File: config.mk
export PLATFORM = asap7
export DESIGN_NAME = fir_output_requantizer
export DESIGN_NICKNAME = d
export VERILOG_FILES = /design/src/rtl/fir_output_requantizer.sv
export SDC_FILE = /design/constraint.sdc
export NUM_CORES = 1
export LEC_CHECK = 0
export ABC_AREA = 1
export BUFFER_PORTS_ARGS = -buffer_cell BUFx2_ASAP7_75t_R
export CORE_MARGIN = 0.75
export CORE_UTILIZATION = 35
export CORNER = BC
export DETAILED_ROUTE_END_ITERATION = 16
export RECOVER_POWER = 25
export SETUP_SLACK_MARGIN = 40.0
export SLEW_MARGIN = 10
export SYNTH_ARGS = -nofsm -noshare
export SYNTH_HDL_FRONTEND = slang
export SYNTH_SLANG_ARGS = --single-unit
File: constraint.sdc
# times in ps, capacitances in fF
create_clock -name clk -period 243 [get_ports clk]
set_input_delay 12.15 -clock clk [delete_from_list [all_inputs] [get_ports clk]]
set_output_delay 12.15 -clock clk [all_outputs]
set_load 1 [all_outputs]
File: src/rtl/fir_output_requantizer.sv
// ============================================================================
// fir_output_requantizer
//
// Purpose:
//   Takes the wide signed accumulator output of a FIR filter, optionally
//   decimates it, rounds away SHIFT fractional bits (round-half-up), clamps the
//   result to a signed OUT_WIDTH sample and buffers it in a small show-ahead
//   FIFO for a downstream consumer with valid/ready flow control.
//
//   Pipeline:
//     din_valid (cycle N) -> stage 1 rounding register (N+1)
//                         -> stage 2 saturation register (N+2, FIFO write)
//                         -> FIFO head visible on dout (N+3 when idle)
//
// Parameters:
//   IN_WIDTH    signed width of the incoming accumulator sample
//   OUT_WIDTH   signed width of the requantized output sample
//   SHIFT       number of fractional bits removed (>= 1)
//   DECIM       decimation factor, 1..64 (1 keeps every sample)
//   FIFO_DEPTH  output FIFO depth, power of two >= 2
//
// Ports:
//   clk         single clock, rising edge
//   rst_n       synchronous active-low reset
//   din         signed wide sample
//   din_valid   din qualifier; upstream cannot be stalled
//   dout        signed FIFO head sample (0 while the FIFO is empty)
//   dout_valid  high whenever the FIFO holds at least one sample
//   dout_ready  downstream accept; transfer when dout_valid && dout_ready
//   clr_flags   clears sat_flag, drop_flag and drop_count
//   sat_flag    sticky: a sample was clamped
//   drop_flag   sticky: a sample was discarded because the FIFO was full
//   drop_count  number of discarded samples, saturating at 65535
// ============================================================================
module fir_output_requantizer #(
    parameter int IN_WIDTH   = 39,
    parameter int OUT_WIDTH  = 16,
    parameter int SHIFT      = 15,
    parameter int DECIM      = 1,
    parameter int FIFO_DEPTH = 8
) (
    input  logic                 clk,
    input  logic                 rst_n,
    input  logic [IN_WIDTH-1:0]  din,
    input  logic                 din_valid,
    output logic [OUT_WIDTH-1:0] dout,
    output logic                 dout_valid,
    input  logic                 dout_ready,
    input  logic                 clr_flags,
    output logic                 sat_flag,
    output logic                 drop_flag,
    output logic [15:0]          drop_count
);

    // ------------------------------------------------------------------------
    // Local parameters
    // ------------------------------------------------------------------------
    localparam int PHASE_W = (DECIM > 1) ? $clog2(DECIM) : 1;
    localparam int AW      = $clog2(FIFO_DEPTH);
    // One guard bit above the input so the rounding add can never wrap.
    localparam int RW      = IN_WIDTH + 1;

    localparam logic [PHASE_W-1:0] PHASE_LAST = PHASE_W'(DECIM - 1);

    // Rounding constant 2^(SHIFT-1) at the guarded width.
    localparam logic signed [RW-1:0] HALF = RW'(1) << (SHIFT - 1);

    // Output range limits, sign-extended to the guarded width for comparison.
    localparam logic signed [RW-1:0] MAX_R =
        {{(RW - OUT_WIDTH + 1){1'b0}}, {(OUT_WIDTH - 1){1'b1}}};
    localparam logic signed [RW-1:0] MIN_R =
        {{(RW - OUT_WIDTH + 1){1'b1}}, {(OUT_WIDTH - 1){1'b0}}};

    localparam logic [OUT_WIDTH-1:0] MAX_OUT = {1'b0, {(OUT_WIDTH - 1){1'b1}}};
    localparam logic [OUT_WIDTH-1:0] MIN_OUT = {1'b1, {(OUT_WIDTH - 1){1'b0}}};

    localparam logic [AW:0] FULL_COUNT = (AW + 1)'(FIFO_DEPTH);

    // ------------------------------------------------------------------------
    // Decimation phase counter
    // ------------------------------------------------------------------------
    logic [PHASE_W-1:0] phase_q;
    logic [PHASE_W-1:0] phase_d;
    logic               keep;

    always_comb begin
        phase_d = phase_q;
        if (din_valid) begin
            if (phase_q == PHASE_LAST) begin
                phase_d = '0;
            end else begin
                phase_d = phase_q + PHASE_W'(1);
            end
        end
    end

    // With DECIM=1 PHASE_LAST is 0, so the phase never leaves 0.
    assign keep = din_valid && (phase_q == '0);

    always_ff @(posedge clk) begin
        if (!rst_n) begin
            phase_q <= '0;
        end else begin
            phase_q <= phase_d;
        end
    end

    // ------------------------------------------------------------------------
    // Stage 1: round-half-up and arithmetic shift
    // ------------------------------------------------------------------------
    logic signed [RW-1:0] din_ext;
    logic signed [RW-1:0] rnd_sum;
    logic signed [RW-1:0] rnd_shift;
    logic                 s1_valid_q;
    logic signed [RW-1:0] s1_r_q;

    assign din_ext   = {din[IN_WIDTH-1], din};
    assign rnd_sum   = din_ext + HALF;
    assign rnd_shift = rnd_sum >>> SHIFT;

    always_ff @(posedge clk) begin
        if (!rst_n) begin
            s1_valid_q <= 1'b0;
            s1_r_q     <= '0;
        end else begin
            s1_valid_q <= keep;
            if (keep) begin
                s1_r_q <= rnd_shift;
            end
        end
    end

    // ------------------------------------------------------------------------
    // Stage 2: clamp to the output range
    // ------------------------------------------------------------------------
    logic                 sat_hi;
    logic                 sat_lo;
    logic                 sat_event;
    logic [OUT_WIDTH-1:0] s2_data_d;
    logic                 s2_valid_q;
    logic [OUT_WIDTH-1:0] s2_data_q;

    assign sat_hi    = (s1_r_q > MAX_R);
    assign sat_lo    = (s1_r_q < MIN_R);
    assign sat_event = s1_valid_q && (sat_hi || sat_lo);

    always_comb begin
        s2_data_d = s1_r_q[OUT_WIDTH-1:0];
        if (sat_hi) begin
            s2_data_d = MAX_OUT;
        end else if (sat_lo) begin
            s2_data_d = MIN_OUT;
        end
    end

    always_ff @(posedge clk) begin
        if (!rst_n) begin
            s2_valid_q <= 1'b0;
            s2_data_q  <= '0;
        end else begin
            s2_valid_q <= s1_valid_q;
            if (s1_valid_q) begin
                s2_data_q <= s2_data_d;
            end
        end
    end

    // ------------------------------------------------------------------------
    // Show-ahead output FIFO
    //   Occupancy counter is one bit wider than the pointers so that full and
    //   empty are distinguishable. A write into a full FIFO succeeds only when
    //   a read frees a slot in the same cycle; otherwise the sample is dropped.
    // ------------------------------------------------------------------------
    logic [OUT_WIDTH-1:0] mem_q [FIFO_DEPTH];
    logic [AW-1:0]        wr_ptr_q;
    logic [AW-1:0]        wr_ptr_d;
    logic [AW-1:0]        rd_ptr_q;
    logic [AW-1:0]        rd_ptr_d;
    logic [AW:0]          count_q;
    logic [AW:0]          count_d;
    logic                 fifo_empty;
    logic                 fifo_full;
    logic                 rd_en;
    logic                 wr_en;
    logic                 drop_event;

    assign fifo_empty = (count_q == '0);
    assign fifo_full  = (count_q == FULL_COUNT);
    // A read needs a valid head, so with an empty FIFO only the write happens.
    assign rd_en      = !fifo_empty && dout_ready;
    assign wr_en      = s2_valid_q && (!fifo_full || rd_en);
    assign drop_event = s2_valid_q && fifo_full && !rd_en;

    always_comb begin
        wr_ptr_d = wr_ptr_q;
        rd_ptr_d = rd_ptr_q;
        count_d  = count_q;
        if (wr_en) begin
            wr_ptr_d = wr_ptr_q + AW'(1);
        end
        if (rd_en) begin
            rd_ptr_d = rd_ptr_q + AW'(1);
        end
        case ({wr_en, rd_en})
            2'b10:   count_d = count_q + (AW + 1)'(1);
            2'b01:   count_d = count_q - (AW + 1)'(1);
            default: count_d = count_q;
        endcase
    end

    always_ff @(posedge clk) begin
        if (!rst_n) begin
            wr_ptr_q <= '0;
            rd_ptr_q <= '0;
            count_q  <= '0;
        end else begin
            wr_ptr_q <= wr_ptr_d;
            rd_ptr_q <= rd_ptr_d;
            count_q  <= count_d;
        end
    end

    // Storage is not reset; stale contents are never visible because dout is
    // forced to zero while the FIFO is empty.
    always_ff @(posedge clk) begin
        if (wr_en) begin
            mem_q[wr_ptr_q] <= s2_data_q;
        end
    end

    assign dout_valid = !fifo_empty;
    assign dout       = fifo_empty ? '0 : mem_q[rd_ptr_q];

    // ------------------------------------------------------------------------
    // Sticky status flags and drop counter
    //   A new event in the same cycle as clr_flags wins: the flag stays set
    //   and the counter restarts at 1.
    // ------------------------------------------------------------------------
    logic        sat_flag_q;
    logic        sat_flag_d;
    logic        drop_flag_q;
    logic        drop_flag_d;
    logic [15:0] drop_count_q;
    logic [15:0] drop_count_d;

    always_comb begin
        sat_flag_d   = sat_flag_q;
        drop_flag_d  = drop_flag_q;
        drop_count_d = drop_count_q;

        if (sat_event) begin
            sat_flag_d = 1'b1;
        end else if (clr_flags) begin
            sat_flag_d = 1'b0;
        end

        if (drop_event) begin
            drop_flag_d = 1'b1;
            if (clr_flags) begin
                drop_count_d = 16'd1;
            end else if (drop_count_q != 16'hFFFF) begin
                drop_count_d = drop_count_q + 16'd1;
            end
        end else if (clr_flags) begin
            drop_flag_d  = 1'b0;
            drop_count_d = 16'd0;
        end
    end

    always_ff @(posedge clk) begin
        if (!rst_n) begin
            sat_flag_q   <= 1'b0;
            drop_flag_q  <= 1'b0;
            drop_count_q <= 16'd0;
        end else begin
            sat_flag_q   <= sat_flag_d;
            drop_flag_q  <= drop_flag_d;
            drop_count_q <= drop_count_d;
        end
    end

    assign sat_flag   = sat_flag_q;
    assign drop_flag  = drop_flag_q;
    assign drop_count = drop_count_q;

endmodule

File: asap7_excerpts/config.mk
# From asap7/config.mk (excerpt)
# A value set with ?= is a default, which the design's own settings replace.
export DONT_USE_CELLS          = *x1p*_ASAP7* *xp*_ASAP7*
export DONT_USE_CELLS          += SDF* ICG*
export PLACE_DENSITY ?= 0.60
export MIN_ROUTING_LAYER       ?= M2
export MIN_CLK_ROUTING_LAYER   ?= M4
export MAX_ROUTING_LAYER       ?= M7
File: asap7_excerpts/tech.lef
# From asap7/lef/asap7_tech_1x_201209.lef (excerpt)
LAYER M1
  TYPE ROUTING ;
  DIRECTION VERTICAL ;
  PITCH 0.036 ;
  WIDTH 0.018 ;
END M1
LAYER M2
  TYPE ROUTING ;
  DIRECTION HORIZONTAL ;
  WIDTH 0.018 ;
  PITCH 0.045 0.036 ;
END M2
LAYER M3
  TYPE ROUTING ;
  DIRECTION VERTICAL ;
  PITCH 0.036 ;
  WIDTH 0.018 ;
END M3
LAYER M4
  TYPE ROUTING ;
  DIRECTION HORIZONTAL ;
  PITCH 0.048 ;
  WIDTH 0.024 ;
END M4
LAYER M5
  TYPE ROUTING ;
  DIRECTION VERTICAL ;
  PITCH 0.048 ;
  WIDTH 0.024 ;
END M5
LAYER M6
  TYPE ROUTING ;
  DIRECTION HORIZONTAL ;
  PITCH 0.064 ;
  WIDTH 0.032 ;
END M6
LAYER M7
  TYPE ROUTING ;
  DIRECTION VERTICAL ;
  PITCH 0.064 ;
  WIDTH 0.032 ;
  TYPE ROUTING ;
  DIRECTION VERTICAL ;
END M7
# From asap7/lef/asap7sc7p5t_28_R_1x_220121a.lef (excerpt)
SITE asap7sc7p5t
  CLASS CORE ;
  SIZE 0.054 BY 0.270 ;
END asap7sc7p5t
File: asap7_excerpts/setRC.tcl
# From asap7/setRC.tcl (excerpt)
# kohm/um and fF/um, for estimates until the routed wires are extracted.
set_layer_rc -layer M2 -resistance 4.62311E-02 -capacitance 1.84542E-01
set_layer_rc -layer M3 -resistance 3.63251E-02 -capacitance 1.53955E-01
set_layer_rc -layer M4 -resistance 2.03083E-02 -capacitance 1.89434E-01
set_layer_rc -layer M5 -resistance 1.93005E-02 -capacitance 1.71593E-01
set_layer_rc -layer M6 -resistance 1.18619E-02 -capacitance 1.76146E-01
set_layer_rc -layer M7 -resistance 1.25311E-02 -capacitance 1.47030E-01
set_wire_rc -signal -resistance 3.23151E-02 -capacitance 1.73323E-01
set_wire_rc -clock -resistance 5.13971E-02 -capacitance 1.44549E-01
File: asap7_excerpts/cells.lib
/* Parts of the Liberty data used for synthesis and timing (excerpt, values as in the source).
   Cells: for some kinds of gate, the type with the most total area after synthesis (run 1). It also
   covers part of the worst setup path after synthesis (run 1). Some of that path's arcs have their
   delay table, in full. The other tables are samples, cut to their first index points. Units and
   nominal conditions, the same in each file, are given once. Everything else is left out. */
/* asap7/lib/NLDM/asap7sc7p5t_AO_RVT_FF_nldm_211120.lib.gz */
library (asap7sc7p5t_AO_RVT_FF_nldm_211120) {
  delay_model : table_lookup;
  capacitive_load_unit (1,ff);
  leakage_power_unit : "1pW";
  time_unit : "1ps";
  voltage_unit : "1V";
  input_threshold_pct_fall : 50;
  input_threshold_pct_rise : 50;
  nom_temperature : 0;
  nom_voltage : 0.77;
  output_threshold_pct_fall : 50;
  output_threshold_pct_rise : 50;
  slew_lower_threshold_pct_fall : 10;
  slew_lower_threshold_pct_rise : 10;
  slew_upper_threshold_pct_fall : 90;
  slew_upper_threshold_pct_rise : 90;
  operating_conditions (PVT_0P77V_0C) {
    process : 1;
    temperature : 0;
    voltage : 0.77;
  }
  power_lut_template (power_template_7x7_x1) {
    variable_1 : input_transition_time;
    variable_2 : total_output_net_capacitance;
  }
  cell (AO21x1_ASAP7_75t_R) {
    area : 0.08748;
    leakage_power () {
      value : 82.0151;
    }
    pin (Y) {
      direction : output;
      function : "(A1 * A2) + (B)";
      internal_power () {
        related_pin : "B";
        when : "(!A1 * !A2)";
        rise_power (power_template_7x7_x1) {
          index_1 ("5, 10");
          index_2 ("0.72, 1.44, 2.88");
          values ( \
            "0.124563, 0.130423, 0.135505", \
            "0.118582, 0.123404, 0.128664" \
          );
        }
      }
    }
    pin (A1) {
      direction : input;
      capacitance : 0.620008;
      rise_capacitance : 0.620008;
      fall_capacitance : 0.611597;
    }
    pin (A2) {
      direction : input;
      capacitance : 0.634173;
      rise_capacitance : 0.634173;
      fall_capacitance : 0.634001;
    }
    pin (B) {
      direction : input;
      capacitance : 0.634463;
      rise_capacitance : 0.626818;
      fall_capacitance : 0.634463;
    }
  }
}
/* asap7/lib/NLDM/asap7sc7p5t_INVBUF_RVT_FF_nldm_220122.lib.gz */
library (asap7sc7p5t_INVBUF_RVT_FF_nldm_211120) {
  lu_table_template (delay_template_7x7_x1) {
    variable_1 : input_net_transition;
    variable_2 : total_output_net_capacitance;
  }
  cell (INVx4_ASAP7_75t_R) {
    area : 0.08748;
    pin (Y) {
      direction : output;
      function : "!A";
      timing () {
        related_pin : "A";
        timing_sense : negative_unate;
        timing_type : combinational;
        cell_fall (delay_template_7x7_x1) {
          index_1 ("5, 10, 20, 40, 80, 160, 320");
          index_2 ("2.88, 5.76, 11.52, 23.04, 46.08, 92.16, 184.32");
          values ( \
            "4.56909, 6.31053, 9.6692, 16.4272, 29.8841, 56.7932, 110.66", \
            "5.67323, 7.83062, 11.2904, 18.0819, 31.5197, 58.4424, 112.362", \
            "7.1301, 9.94438, 14.2799, 21.2275, 34.5798, 61.6014, 115.509", \
            "8.92144, 12.7233, 18.5092, 27.2137, 41.056, 68.0348, 121.801", \
            "11.0377, 16.0549, 23.7121, 35.4565, 53.0595, 80.7491, 134.192", \
            "13.2269, 19.9638, 30.1492, 45.7458, 69.2429, 104.854, 160.627", \
            "14.8096, 23.8453, 37.647, 58.6585, 90.0325, 136.844, 208.009" \
          );
        }
      }
    }
    pin (A) {
      direction : input;
      capacitance : 2.5933;
      rise_capacitance : 2.5933;
      fall_capacitance : 2.58961;
    }
  }
}
/* asap7/lib/NLDM/asap7sc7p5t_OA_RVT_FF_nldm_211120.lib.gz */
library (asap7sc7p5t_OA_RVT_FF_nldm_211120) {
  cell (OA21x2_ASAP7_75t_R) {
    area : 0.10206;
    leakage_power () {
      value : 118.393;
    }
    pin (Y) {
      direction : output;
      function : "(A1 * B) + (A2 * B)";
    }
    pin (A1) {
      direction : input;
      capacitance : 0.618357;
      rise_capacitance : 0.61012;
      fall_capacitance : 0.618357;
    }
    pin (A2) {
      direction : input;
      capacitance : 0.64849;
      rise_capacitance : 0.64849;
      fall_capacitance : 0.648421;
    }
    pin (B) {
      direction : input;
      capacitance : 0.636321;
      rise_capacitance : 0.636321;
      fall_capacitance : 0.629252;
    }
  }
}
/* asap7/lib/NLDM/asap7sc7p5t_SIMPLE_RVT_FF_nldm_211120.lib.gz */
library (asap7sc7p5t_SIMPLE_RVT_FF_nldm_250407) {
  lu_table_template (delay_template_7x7) {
    variable_1 : input_net_transition;
    variable_2 : total_output_net_capacitance;
  }
  cell (NAND2x1_ASAP7_75t_R) {
    area : 0.08748;
    cell_leakage_power : 73.0228;
    leakage_power () {
      value : 73.0228;
    }
    pin (Y) {
      direction : output;
      function : "(!A) + (!B)";
    }
    pin (A) {
      direction : input;
      capacitance : 1.07898;
      rise_capacitance : 1.07898;
      fall_capacitance : 1.04531;
    }
    pin (B) {
      direction : input;
      capacitance : 1.08055;
      rise_capacitance : 1.07894;
      fall_capacitance : 1.08055;
    }
  }
  cell (NAND2x2_ASAP7_75t_R) {
    area : 0.1458;
    pin (Y) {
      direction : output;
      function : "(!A) + (!B)";
      timing () {
        related_pin : "B";
        timing_sense : negative_unate;
        timing_type : combinational;
        cell_rise (delay_template_7x7) {
          index_1 ("5, 10, 20, 40, 80, 160, 320");
          index_2 ("1.44, 2.88, 5.76, 11.52, 23.04, 46.08, 92.16");
          values ( \
            "6.34255, 8.44249, 12.4331, 20.1678, 35.4578, 65.9191, 126.773", \
            "7.92297, 10.0419, 14.0515, 21.8378, 37.182, 67.673, 128.519", \
            "10.1703, 12.9648, 17.418, 25.23, 40.6147, 71.1516, 132.055", \
            "13.4707, 17.103, 22.9483, 32.1045, 47.5638, 78.1597, 139.102", \
            "18.4065, 23.1983, 30.8732, 42.9056, 61.3501, 92.3147, 153.208", \
            "26.0384, 32.2279, 42.4121, 58.3301, 82.613, 119.963, 181.664", \
            "38.362, 46.5426, 59.8287, 80.7345, 113.105, 162.384, 237.035" \
          );
        }
      }
    }
    pin (A) {
      direction : input;
      capacitance : 2.09909;
      rise_capacitance : 2.09909;
      fall_capacitance : 2.03619;
    }
    pin (B) {
      direction : input;
      capacitance : 2.22176;
      rise_capacitance : 2.21795;
      fall_capacitance : 2.22176;
    }
  }
  cell (NOR2x1_ASAP7_75t_R) {
    area : 0.08748;
    cell_leakage_power : 45.8729;
    leakage_power () {
      value : 45.8729;
    }
    pin (Y) {
      direction : output;
      function : "(!A * !B)";
    }
    pin (A) {
      direction : input;
      capacitance : 1.08944;
      rise_capacitance : 1.05275;
      fall_capacitance : 1.08944;
    }
    pin (B) {
      direction : input;
      capacitance : 1.10419;
      rise_capacitance : 1.10419;
      fall_capacitance : 1.10223;
    }
  }
}
/* asap7/lib/NLDM/asap7sc7p5t_SEQ_RVT_FF_nldm_220123.lib */
library (asap7sc7p5t_SEQ_RVT_FF_nldm_220123) {
  power_lut_template (passive_power_template_7x1) {
    variable_1 : input_transition_time;
  }
  cell (DFFHQNx1_ASAP7_75t_R) {
    area : 0.2916;
    leakage_power () {
      value : 150.698;
    }
    pin (QN) {
      direction : output;
      function : "IQN";
    }
    pin (CLK) {
      direction : input;
      capacitance : 0.52201;
      rise_capacitance : 0.517449;
      fall_capacitance : 0.52201;
      internal_power () {
        when : "(!D * !QN)";
        fall_power (passive_power_template_7x1) {
          index_1 ("5, 10");
          values ( \
            "0.729938, 0.724046" \
          );
        }
      }
    }
    pin (D) {
      direction : input;
      capacitance : 0.62135;
      rise_capacitance : 0.62135;
      fall_capacitance : 0.619256;
    }
    ff (IQN,IQNN) {
      clocked_on : "CLK";
      next_state : "!D";
    }
  }
}
* Cells and area after synthesis (run 1), for the excerpt's cell types
Instances and area:
- DFFHQNx1 | number 202, area 58.903 um2
- AO21x1 | number 186, area 16.271 um2
- NAND2x1 | number 170, area 14.872 um2
- OA21x2 | number 131, area 13.370 um2
- NOR2x1 | number 50, area 4.374 um2
- NAND2x2 | number 5, area 0.729 um2
- INVx4 | number 1, area 0.087 um2
- other types (27) | number 332, area 32.003 um2
- total | number 1077, area 140.610 um2

* Worst setup path after synthesis (run 1), arc by arc
No wires, ideal clock.
Launch: path kind register to register, clock arrival at the launching flip-flop 0.0 ps
Arcs:
- DFFHQNx1 | arc CLK->QN, transitions rise->rise, slew at the input 0.0 ps, load capacitance 4.95 fF, cell delay 47.5 ps
- NOR2x2 | arc A->Y, transitions rise->fall, slew at the input 37.5 ps, load capacitance 3.98 fF, cell delay 18.2 ps
- AND2x4 | arc A->Y, transitions fall->fall, slew at the input 20.7 ps, load capacitance 5.36 fF, cell delay 21.4 ps
- NAND2x2 | arc B->Y, transitions fall->rise, slew at the input 10.3 ps, load capacitance 1.97 fF, cell delay 8.8 ps
- INVx2 | arc A->Y, transitions rise->fall, slew at the input 13.9 ps, load capacitance 2.76 fF, cell delay 8.3 ps
- NAND2x1 | arc A->Y, transitions fall->rise, slew at the input 10.0 ps, load capacitance 1.79 fF, cell delay 12.4 ps
- INVx1 | arc A->Y, transitions rise->fall, slew at the input 16.2 ps, load capacitance 1.72 fF, cell delay 10.1 ps
- AOI21x1 | arc A2->Y, transitions fall->rise, slew at the input 12.4 ps, load capacitance 10.26 fF, cell delay 33.7 ps
- INVx4 | arc A->Y, transitions rise->fall, slew at the input 63.7 ps, load capacitance 3.83 fF, cell delay 11.7 ps
- BUFx12f | arc A->Y, transitions fall->fall, slew at the input 16.0 ps, load capacitance 10.93 fF, cell delay 17.2 ps
- AOI22x1 | arc A1->Y, transitions fall->rise, slew at the input 9.3 ps, load capacitance 2.23 fF, cell delay 14.2 ps
- NOR2x2 | arc B->Y, transitions rise->fall, slew at the input 24.3 ps, load capacitance 0.62 fF, cell delay 7.8 ps
End of the path: data arrival time 211.3 ps, data required time 233.9 ps, path slack 22.6 ps

==> impl_results.md, run 1 <==
- Cell count after synthesis: ~1.1k
- Fraction of layout cells with a size suffix above 1: between 40% and 50%
- Die Ht: 21.54 um
- Design area: ~180 um2
- Clock Latency Late Sink: between 70 and 80 ps
- Mapped Nets: between 1k and 1.5k
- Worst setup margin: -12.09 ps
- Worst hold slack: between 5 and 6 ps
- Wl on M2: 1.368 mm
- Synth unique cells: 34
- Worst-margin pin slew: 140.3 ps
- Syn Area/Cell: 0.1306 um2
- CP max stage delay: about 40 ps
- Root buffer cell: BUFx4
- Async set-or-reset flop fraction in the synthesized netlist: 0%
- Worst Hold Class: primary input to flop
- Routability cong.: 0.5234
- CTS clk-pin slew, worst paths: between 10 and 15 ps
- DRC: 0
- Final hold violations: 0
- Drt via density: 7.045
- Max transition margin: 56.17%
- Status: complete, but fails checks
- Avg WL per Cell: approximately 2.3 um
- Initial DRC Count: 136
- Critical path type: flop to primary output
- TritonCTS clock tree: done
- Total CTS buffers: 24
- IO Count: slightly below 80
- Pwr Total: 4.123 mW
- Initial Util: 35.13%
- Number of synthesized register bits: ~200
- Failing checks: setup timing
- Chip width: between 20 and 25 um
- Total Routed Length: around 3.3 mm
- Core Region: 400.3 um2
- Skew final: approximately 5.5 ps
- Critical-path cell list: INVx1, BUFx6f, AO21x1, AO21x1, AO32x1, NOR2x1, BUFx2
- Reg2reg setup slack: -0.5 ps
- Port Buf Inserts: 64
- M3 usage: between 15 and 20%
- Post-synthesis sequential area ratio: a little over two fifths
- FP Rows: 74
- Area leader, netlist: DFFHQNx1
- Number of routed nets with antenna violations: 0
- Syn. warnings: 1
- P&R area growth vs syn: 25.42%
- TritonRoute pass-1 iters: 4
- Synth top area cells: DFFHQNx1 (42%), AO21x1 (12%), NAND2x1 (11%), OA21x2 (9.5%), AOI21x1 (3.2%)
- WP data arrival: 243 ps
- Tmin final: about 260 ps
- Peak supply drop: around 9 mV
- Clock sink count: 202
- Synth top area share: between 40% and 50%
- CP Buf/Inv Count: 3
- Largest net degree at the start of global routing: 65
- Critical Path Source Type: flop
- # diodes: 0
- # setup viols final: 18
- Max Cap Viol: 0
- Crit-path slowest cell: DFFHQNx1
- CP Max Fanout: 32
- Mapped cell area: 140.6 um2
- Area after detailed placement: around 150 um2
- CTS Buffer Depth: 3
- Max Slew Vio Count: 0
- M2 usage: approximately a fifth
- Global-route wire length before repair: 4.632 mm
- Top FF cell, synth: DFFHQNx1
- GRT busiest layer: M2
- M3 wire length: about 1.6 mm
- Fmax: about 3900 MHz
- CP Data Required Time: between 200 and 250 ps
- RSZ-0062 raised after global routing: yes
- Final-stage net count: ~1.3k
- Crit-path leading delay family: compound AO/OA/AOI/OAI gates
- Hpwl dp: 1.732 mm
- Area of the die: between 400 and 500 um2
- Total grt overflow: 0
- GR Util M4: approximately 1.5%
- CTS H-tree depth: 1
- Static Leakage: around 130 nW
- Vias: approximately 10k
- Routed length on M4: ~260 um
- Vias in the first global route: 9,222
- Final period util: 105.0%
- Fin util: 44.06%
- CP Capture Type: primary output
- Most common cell on crit path: AO21x1
- Tot GR Track Use: about 7.7%
- PD cells: between 20,000 and 25,000 nW/um2
worst paths after layout:
path / from / to / cells past startpoint
setup / recovery: flop / dout[8] / 7
hold / removal: din[29] / s1_r_q[14] / 6
hold reg to reg: drop_count[5] / drop_count[5] / 1
setup reg to reg: count_q[2] / mem_q[3][6] / 9
layout make-up:
| cell class | count | area, um2 |
|---|---|---|
| clock buffers | 38 | 5.526 |
| clock inverters | 2 | 0.1458 |
| fillers | 1956 | 223.9 |
| inverters | 61 | 2.756 |
| multi-input cells | 746 | 80.22 |
| flip-flops and latches | 202 | 58.93 |
| well taps | 148 | 4.316 |
| repair buffers | 255 | 24.38 |
| repair inverters | 1 | 0.08748 |
stage by stage:
step                cells  worst slack, ps  setup TNS [ps]
global placement     1250            9.632               0
CTS                  1416           -10.40          -117.0
finish               1453           -12.09          -130.9
global route         1453           -25.29          -442.7
floorplan            1077            27.74               0
detailed placement   1250            8.641               0
worst min-delay path: cells and delay by family:
family	cells	cell delay [ps]
compound gates	1	6
xor+xnor	1	16
buf+inv	4	53
where the power goes:
group,internal (mW),switching (mW)
clock network,0.559,0.450
registers,1.45,0.101
logic,0.825,0.732
Yosys cell counts (10+ instances only):
cell type  instances
DFFHQNx1         202
AO21x1           186
AND2x2            20
OAI21x1           33
AOI21x1           38
AO32x1            17
XNOR2x2           10
XOR2x2            12
BUFx2             55
OA21x2           131
AND3x1            34
INVx1             55
NOR2x1            50
NAND2x1          170
placed cells by master (no fill, tap or decap), types with 4 or more instances in the layout:
cell type,synthesis,routed
BUFx6f,2,43
BUFx3,8,27
DFFHQNx1,202,200
OAI21x1,33,33
BUFx4,0,4
NAND2x1,170,62
NOR2x2,4,6
AO32x1,17,17
OR4x1,5,5
AND4x1,7,7
XOR2x2,12,12
AO21x1,186,186
AOI21x1,38,38
BUFx2,55,173
AND3x1,34,34
OA21x2,131,131
BUFx4f,3,11
BUFx8,0,24
BUFx12f,1,6
AND2x2,20,18
XNOR2x2,10,10
NAND3x1,9,8
NAND2x2,5,113
NOR2x1,50,48
INVx1,55,57
AND2x4,2,5
sequential cells by signal, indices dropped and copies added (netlist names), named ones only:
| signal | count |
|---|---|
| count_q | 4 |
| drop_count | 16 |
| drop_flag | 1 |
| mem_q | 128 |
| rd_ptr_q | 3 |
| s1_r_q | 25 |
| s1_valid_q | 1 |
| s2_data_q | 16 |
| s2_valid_q | 1 |
| sat_flag | 1 |
| wr_ptr_q | 3 |
routing by layer:
layer	vias up	share of wire (%)
M7	-	0
M6	0	0
M5	0	2.5
M4	76	7.6
M3	469	49
M2	5625	41
M1	4066	-
what timing repair did:
action,in CTS,in global routing
setup buffers,11,14
gates resized for setup,57,200
pin swaps,9,37
gates cloned,7,23
hold buffers,108,0
hold endpoints to repair,55,0
endpoints found under the setup margin,141,143
cell families after synthesis:
group	after synthesis	synth area share (%)
AOI/OAI and AO/OA	411	28.93
and+or+nand+nor	311	20.55
DFF	202	41.89
buffers and inverters	130	5.973
xor gates and xnor gates	22	2.509
adders and majority gates	1	0.1452
Note: power is estimated with default switching activity, not from simulation.
==> inputs of run 2 (changes only) <==
- ABC_AREA: 1 -> unset
==> impl_results.md, run 2 <==
- Status: complete, but fails checks
- Failing checks: setup timing
- Fin util: 43.25% (-0.81 points)
- Top Metal Used: M5
- Mapped Nets: 1,136 (+1.2%)
- Xor-xnor portion of the synthesized cell area: 3.170% (+0.66 points)
- RR Endpoint: mem_q[1][14]
- Pwr Total: 3.868 mW (-6.2%)
- Total CTS buffers: 25 (+4.2%)
- Routability cong.: 0.5324 (+1.7%)
- Initial Util: 35.29% (+0.17 points)
- Final-stage net count: 1,318 (-1.3%)
- Reg2reg setup slack: 22 ps (+22 ps)
- FP Rows: 74 (unchanged)
- Total Routed Length: 3.096 mm (-7.4%)
- # setup viols final: 16 (-2)
- Clock sink count: 202 (unchanged)
- Critical-path cell list: BUFx6f, BUFx12f, OA211x2, OR3x1, AND3x1, BUFx3
- Post-synthesis compound-gate area fraction: 24.31% (-4.6 points)
- Total grt overflow: 0 (unchanged)
- Vias: 9,967 (-2.6%)
- Max reg flops: 128 (unchanged)
- Worst Hold Class: primary input to flop
- Max transition margin: 62.75% (+6.6 points)
- PD cells: 22,290 nW/um2 (-4.7%)
- Most common cell in the netlist: DFFHQNx1
- Synth top area share: 41.58% (-0.31 points)
- TritonRoute pass-1 iters: 4 (unchanged)
- Final hold violations: 0 (unchanged)
- Post-Layout Cell Count: 1,439 (-0.96%)
- Crit-path slowest cell: DFFHQNx3
- M3 wire length: 1.536 mm (-6.0%)
- Adder-Cell Fraction of Synth Area: 0.1441% (-0.0011 points)
- Vias in the first global route: 9,107 (-1.2%)
- Skew final: 5.168 ps (-0.3236 ps)
- CP Capture Type: primary output
- CP Data Required Time: 231 ps (about the same)
- Crit path capture: dout[12]
- Cell count after placement: 1,244 (-0.48%)
- Pre-CTS setup slack: 35.26 ps (+26.62 ps)
- Syn. warnings: 1 (unchanged)
- WP data arrival: 249 ps (+6 ps)
- CTS clk-pin slew, worst paths: 12 ps (about the same)
- RSZ-0062 raised after global routing: yes
- Core Region: 401.4 um2 (+0.27%)
- Biggest register: mem_q
- Biggest regs: mem_q x128, s1_r_q x25
- Crit-path leading delay family: flip-flops
- Commonest non-fill, non-tap cells in the layout: DFFHQNx1 (198), BUFx2 (183), INVx1 (101)
- R2R depth: 8 (-1)
- Number of routed nets with antenna violations: 0 (unchanged)
- CP Max Fanout: 24 (-25%)
- IO Count: 79 (unchanged)
- Syn Area/Cell: 0.1298 um2 (-0.55%)
- Simple-gate portion of the synthesized area: 23.01% (+2.5 points)
- Synth top area cells: DFFHQNx1 (42%), NAND2x1 (9.0%), AOI21x1 (7.1%), OA211x2 (6.8%), OA21x2 (5.3%)
- Worst-margin pin slew: 119.2 ps (-21.08 ps)
- TritonCTS clock tree: done
- Chip width: 21.62 um (+0.35%)
- Area leader, netlist: DFFHQNx1
- Area of the die: 467.3 um2 (+0.70%)
- Design area: 173.6 um2 (-1.6%)
- Tot GR Track Use: 7.297% (-0.36 points)
- Port Buf Inserts: 64 (unchanged)
- Commonest cells in the netlist: DFFHQNx1 (202), NAND2x1 (145), INVx1 (102)
- # diodes: 0 (unchanged)
- CP Buf/Inv Count: 3 (unchanged)
- Post-synthesis sequential area ratio: 41.58% (-0.31 points)
- Clock Latency Late Sink: 72 ps (about the same)
- Number of synthesized register bits: 202 (unchanged)
- Most common cell after layout, fill and taps aside: DFFHQNx1
- CTS Buffer Depth: 3 (unchanged)
- Max Slew Vio Count: 0 (unchanged)
- Top FF cell, synth: DFFHQNx1
- Mapped cell area: 141.7 um2 (+0.75%)
- Critical Path Source Type: flop
- Routed length on M4: 189 um (-26%)
- Largest net degree at the start of global routing: 33 (-49%)
- Wl on M2: 1.311 mm (-4.2%)
- Fmax: 3828 MHz (-2.4%)
- P&R area growth vs syn: 22.53%
- Hpwl dp: 1.686 mm (-2.7%)
- Critical path type: flop to primary output
- Max Cap Viol: 0 (unchanged)
- Tmin final: 261.2 ps (+6.153 ps)
- Static Leakage: 130.8 nW (+0.96%)
- Cell count after synthesis: 1,091 (+1.3%)
- Peak supply drop: 7.086 mV (-19%)
- Die Ht: 21.62 um (+0.35%)
- DRC: 0 (unchanged)
- Final period util: 107.5% (+2.5 points)
- Worst setup margin: -18.24 ps (-6.153 ps)
- Synth unique cells: 32 (-5.9%)
- Largest family of logic cells by synthesized area: compound AO/OA/AOI/OAI gates
- Async set-or-reset flop fraction in the synthesized netlist: 0% (unchanged)
- Area after detailed placement: 146.6 um2 (-0.37%)
- Worst path depth: 6 (-1)
- Fraction of layout cells with a size suffix above 1: 49.34% (+3.2 points)
- CTS H-tree depth: 1 (unchanged)
- Drt via density: 6.926 (-1.7%)
- Root buffer cell: BUFx4
- Avg WL per Cell: 2.151 um (-6.5%)
- Initial DRC Count: 137 (+0.74%)
- CP max stage delay: 54 ps (+15 ps)
- Global-route wire length before repair: 4.484 mm (-3.2%)
- RR Startpoint: count_q[3]
-- run 2: cell count changes after synthesis, sizes merged, moves of 15 or more --
cell	previous run	this run
AO21	186	37
OA211	3	83
AND2	22	80
OA21	131	74
NOR2	54	4
OR3	0	49
AOI21	38	86
INV	61	102
NAND2	175	145
AO32	17	1
BUF	69	84
-- run 2: stage by stage --
| stage | hold slack, ps | TNS [ps] |
|---|---|---|
| 2_1_floorplan | 21.85 | 0 |
| 3_3_place_gp | 36.29 | 0 |
| 3_5_place_dp | 36.61 | 0 |
| 4_1_cts | 0.1284 | -264.6 |
| 5_1_grt | 0.4461 | -410.3 |
| 6_report | 3.051 | -268.1 |
-- run 2: timing repair --
action	in CTS	in global routing
hold endpoints to repair	55	0
pin swaps	13	38
setup endpoints to repair	83	128
gates resized for setup	49	138
setup buffers	12	10
hold buffers	108	0
cloned	8	12
-- run 2: tightest hold or removal path, stage by stage --
cell and delay (ps):
BUFx2 10, BUFx2 12, BUFx2 22, OA21x2 17
BUFx2 12
-- run 2: worst min-delay path by stage --
| stage | start | end | depth (start not counted) |
|---|---|---|---|
| 3_3_place_gp | sat_flag | sat_flag | 1 |
| 5_1_grt | din[38] | s1_r_q[24] | 7 |
| 6_report | rst_n | drop_flag | 5 |
| 2_1_floorplan | clr_flags | drop_flag | 2 |
| 3_5_place_dp | sat_flag | sat_flag | 1 |
| 4_1_cts | dout_ready | count_q[3] | 6 |
-- run 2: power by group --
| group | switching, mW | internal (mW) |
|---|---|---|
| combinational | 0.543 | 0.700 |
| sequential | 0.0979 | 1.42 |
| clock | 0.471 | 0.641 |
-- run 2: routing by layer --
layer  up-vias  track usage (%)
M2        5520            17.95
M7           -                0
M1        4010                -
M6           0                0
M4          67            1.155
M3         370            14.93
M5           0            1.260
-- run 2: kinds of logic (layout without fill, tap and decap cells) --
| group | after synthesis | after routing |
|---|---|---|
| adder cells (fa/ha/maj) | 1 | 1 |
| flip-flops | 202 | 202 |
| XOR/XNOR | 28 | 28 |
| buffers and inverters | 186 | 386 |
| AO/OA/AOI/OAI | 313 | 313 |
| AND/OR/NAND/NOR | 361 | 361 |
-- run 2: final cells by class --
| cell class | count | area [um2] |
|---|---|---|
| clock inverters | 1 | 0.1166 |
| clock buffers | 44 | 6.328 |
| fillers | 1959 | 227.8 |
| multi-input cells | 703 | 76.28 |
| flip-flops and latches | 202 | 58.98 |
| well taps | 148 | 4.316 |
| inverters | 102 | 4.491 |
| repair buffers | 239 | 23.07 |
==> inputs of run 3 (changes only) <==
- CORE_ASPECT_RATIO: unset -> 1.25
==> impl_results.md, run 3 (synthesis gave the netlist of run 2 again) <==
- Crit-path leading delay family: flip-flops
- Static Leakage: 119.3 nW (-8.8%)
- P&R area growth vs syn: 15.95%
- Crit-path slowest cell: DFFHQNx3
- DRC: 0 (unchanged)
- Vias: 9,523 (-4.5%)
- RSZ-0062 raised after global routing: yes
- Fmax: 3934 MHz (+2.8%)
- Worst-margin pin slew: 118.5 ps (-0.6885 ps)
- Pwr Total: 3.695 mW (-4.5%)
- Chip width: 19.49 um (-9.8%)
- CP Max Fanout: 20 (-17%)
- Biggest register: mem_q
- IO Count: 79 (unchanged)
- Fraction of layout cells with a size suffix above 1: 42.35% (-7.0 points)
- Die Ht: 23.99 um (+11%)
- CP Buf/Inv Count: 3 (unchanged)
- Initial Util: 35.15% (-0.14 points)
- Global-route wire length before repair: 4.319 mm (-3.7%)
- Final period util: 104.6% (-2.9 points)
- Critical-path cell list: BUFx6f, BUFx12f, NAND2x1, OA211x2, OR3x1, AND3x1, BUFx3
- Failing checks: setup timing
- Status: complete, but fails checks
- Biggest regs: mem_q x128, s1_r_q x25
- Worst Hold Class: primary input to flop
- Max Cap Viol: 0 (unchanged)
- RR Startpoint: count_q[1]
- Drt via density: 6.763 (-2.4%)
- Worst setup margin: -11.20 ps (+7.044 ps)
- Commonest non-fill, non-tap cells in the layout: DFFHQNx1 (197), BUFx2 (150), NAND2x1 (144)
- Total CTS buffers: 12 (-52%)
- Pre-CTS setup slack: 31.64 ps (-3.623 ps)
- Critical path type: flop to primary output
- Max transition margin: 62.97% (+0.22 points)
- CP Data Required Time: 231 ps (about the same)
- Port Buf Inserts: 64 (unchanged)
- TritonRoute pass-1 iters: 4 (unchanged)
- Final-stage net count: 1,281 (-2.8%)
- WP data arrival: 242 ps (-7 ps)
- Total grt overflow: 0 (unchanged)
- TritonCTS clock tree: done
- Critical Path Source Type: flop
- Fin util: 40.76% (-2.5 points)
- Root buffer cell: BUFx8
- Vias in the first global route: 8,814 (-3.2%)
- Max Slew Vio Count: 0 (unchanged)
- Max reg flops: 128 (unchanged)
- # diodes: 0 (unchanged)
- CTS clk-pin slew, worst paths: 16 ps (+4 ps)
- CP Capture Type: primary output
- Hpwl dp: 1.740 mm (+3.2%)
- # setup viols final: 16 (unchanged)
- Tot GR Track Use: 6.945% (-0.35 points)
- Most common cell after layout, fill and taps aside: DFFHQNx1
- PD cells: 22,500 nW/um2 (+0.94%)
- Tmin final: 254.2 ps (-7.044 ps)
- CTS Buffer Depth: 3 (unchanged)
- Largest net degree at the start of global routing: 33 (unchanged)
- CTS H-tree depth: 1 (unchanged)
- Worst hold slack: 2.156 ps (-0.8952 ps)
- Setup TNS: -143.5 ps (+124.6 ps)
- Initial DRC Count: 166 (+21%)
- Number of routed nets with antenna violations: 0 (unchanged)
- CP max stage delay: 54 ps (about the same)
- Skew final: 5.901 ps (+0.7324 ps)
- Hold path start: dout_ready
- FP Rows: 83 (+12%)
- Routability cong.: 0.5286 (-0.71%)
- Clock sink count: 202 (unchanged)
- Peak supply drop: 6.857 mV (-3.2%)
- Total Routed Length: 2.852 mm (-7.9%)
- Core Region: 403.0 um2 (+0.40%)
- # fillers: 1,978 (+0.97%)
- Final hold violations: 0 (unchanged)
- Avg WL per Cell: 2.026 um (-5.9%)
- Area of the die: 467.7 um2 (about the same)
- Clock Latency Late Sink: 62 ps (-11 ps)
-- run 3: what timing repair did --
action	in CTS	in global routing
hold buffers	89	0
gates cloned	5	6
setup endpoints to repair	83	127
pin swaps	18	8
resized for setup	50	30
endpoints found under the hold margin	42	0
setup buffers	12	8
-- run 3: final cells by class --
type	count	area, um2	share of cell area, %
Clock buffer	17	4.593	2.796
Clock inverter	3	0.2187	0.1331
Inverter	102	4.491	2.734
Multi-Input combinational cell	703	71.98	43.82
Sequential cell	202	58.99	35.91
Tap cell	166	4.841	2.947
Timing Repair Buffer	215	19.14	11.65
-- run 3: power breakdown --
| part | switching [mW] | internal, mW |
|---|---|---|
| logic | 0.529 | 0.680 |
| clock network | 0.452 | 0.534 |
| registers | 0.0864 | 1.41 |
| total | 1.07 | 2.63 |
-- run 3: final timing paths --
path	cells past startpoint	slack, ps	endpoint
max	7	-11	dout[8]
min	5	2	rd_ptr_q[0]
max reg2reg	9	24	count_q[2]
min reg2reg	1	37	mem_q[4][7]
-- run 3: per-layer routing --
metal	vias to the layer above	GRT usage, %	routed length [um]
M7	-	0	0
M6	0	0	0
M5	0	1.132	42
M4	46	1.012	136
M3	308	15.66	1500
M2	5243	15.47	1173
M1	3926	-	-
-- run 3: per-stage QoR --
step	cells	cell area, um2
floorplan	1091	141.7
global placement	1268	147.8
detailed placement	1268	147.8
CTS	1394	162.4
global route	1408	164.3
finish	1408	164.3
-- run 3: worst reg2reg max path, stage delays in order, from the launching register on --
cell and delay, ps:
DFFHQNx2 43, AND4x2 31, BUFx2 15, BUFx2 17, OR3x1 17, INVx1 10, FAx1 23, NOR3x1 19
OR3x1 24, AOI21x1 9
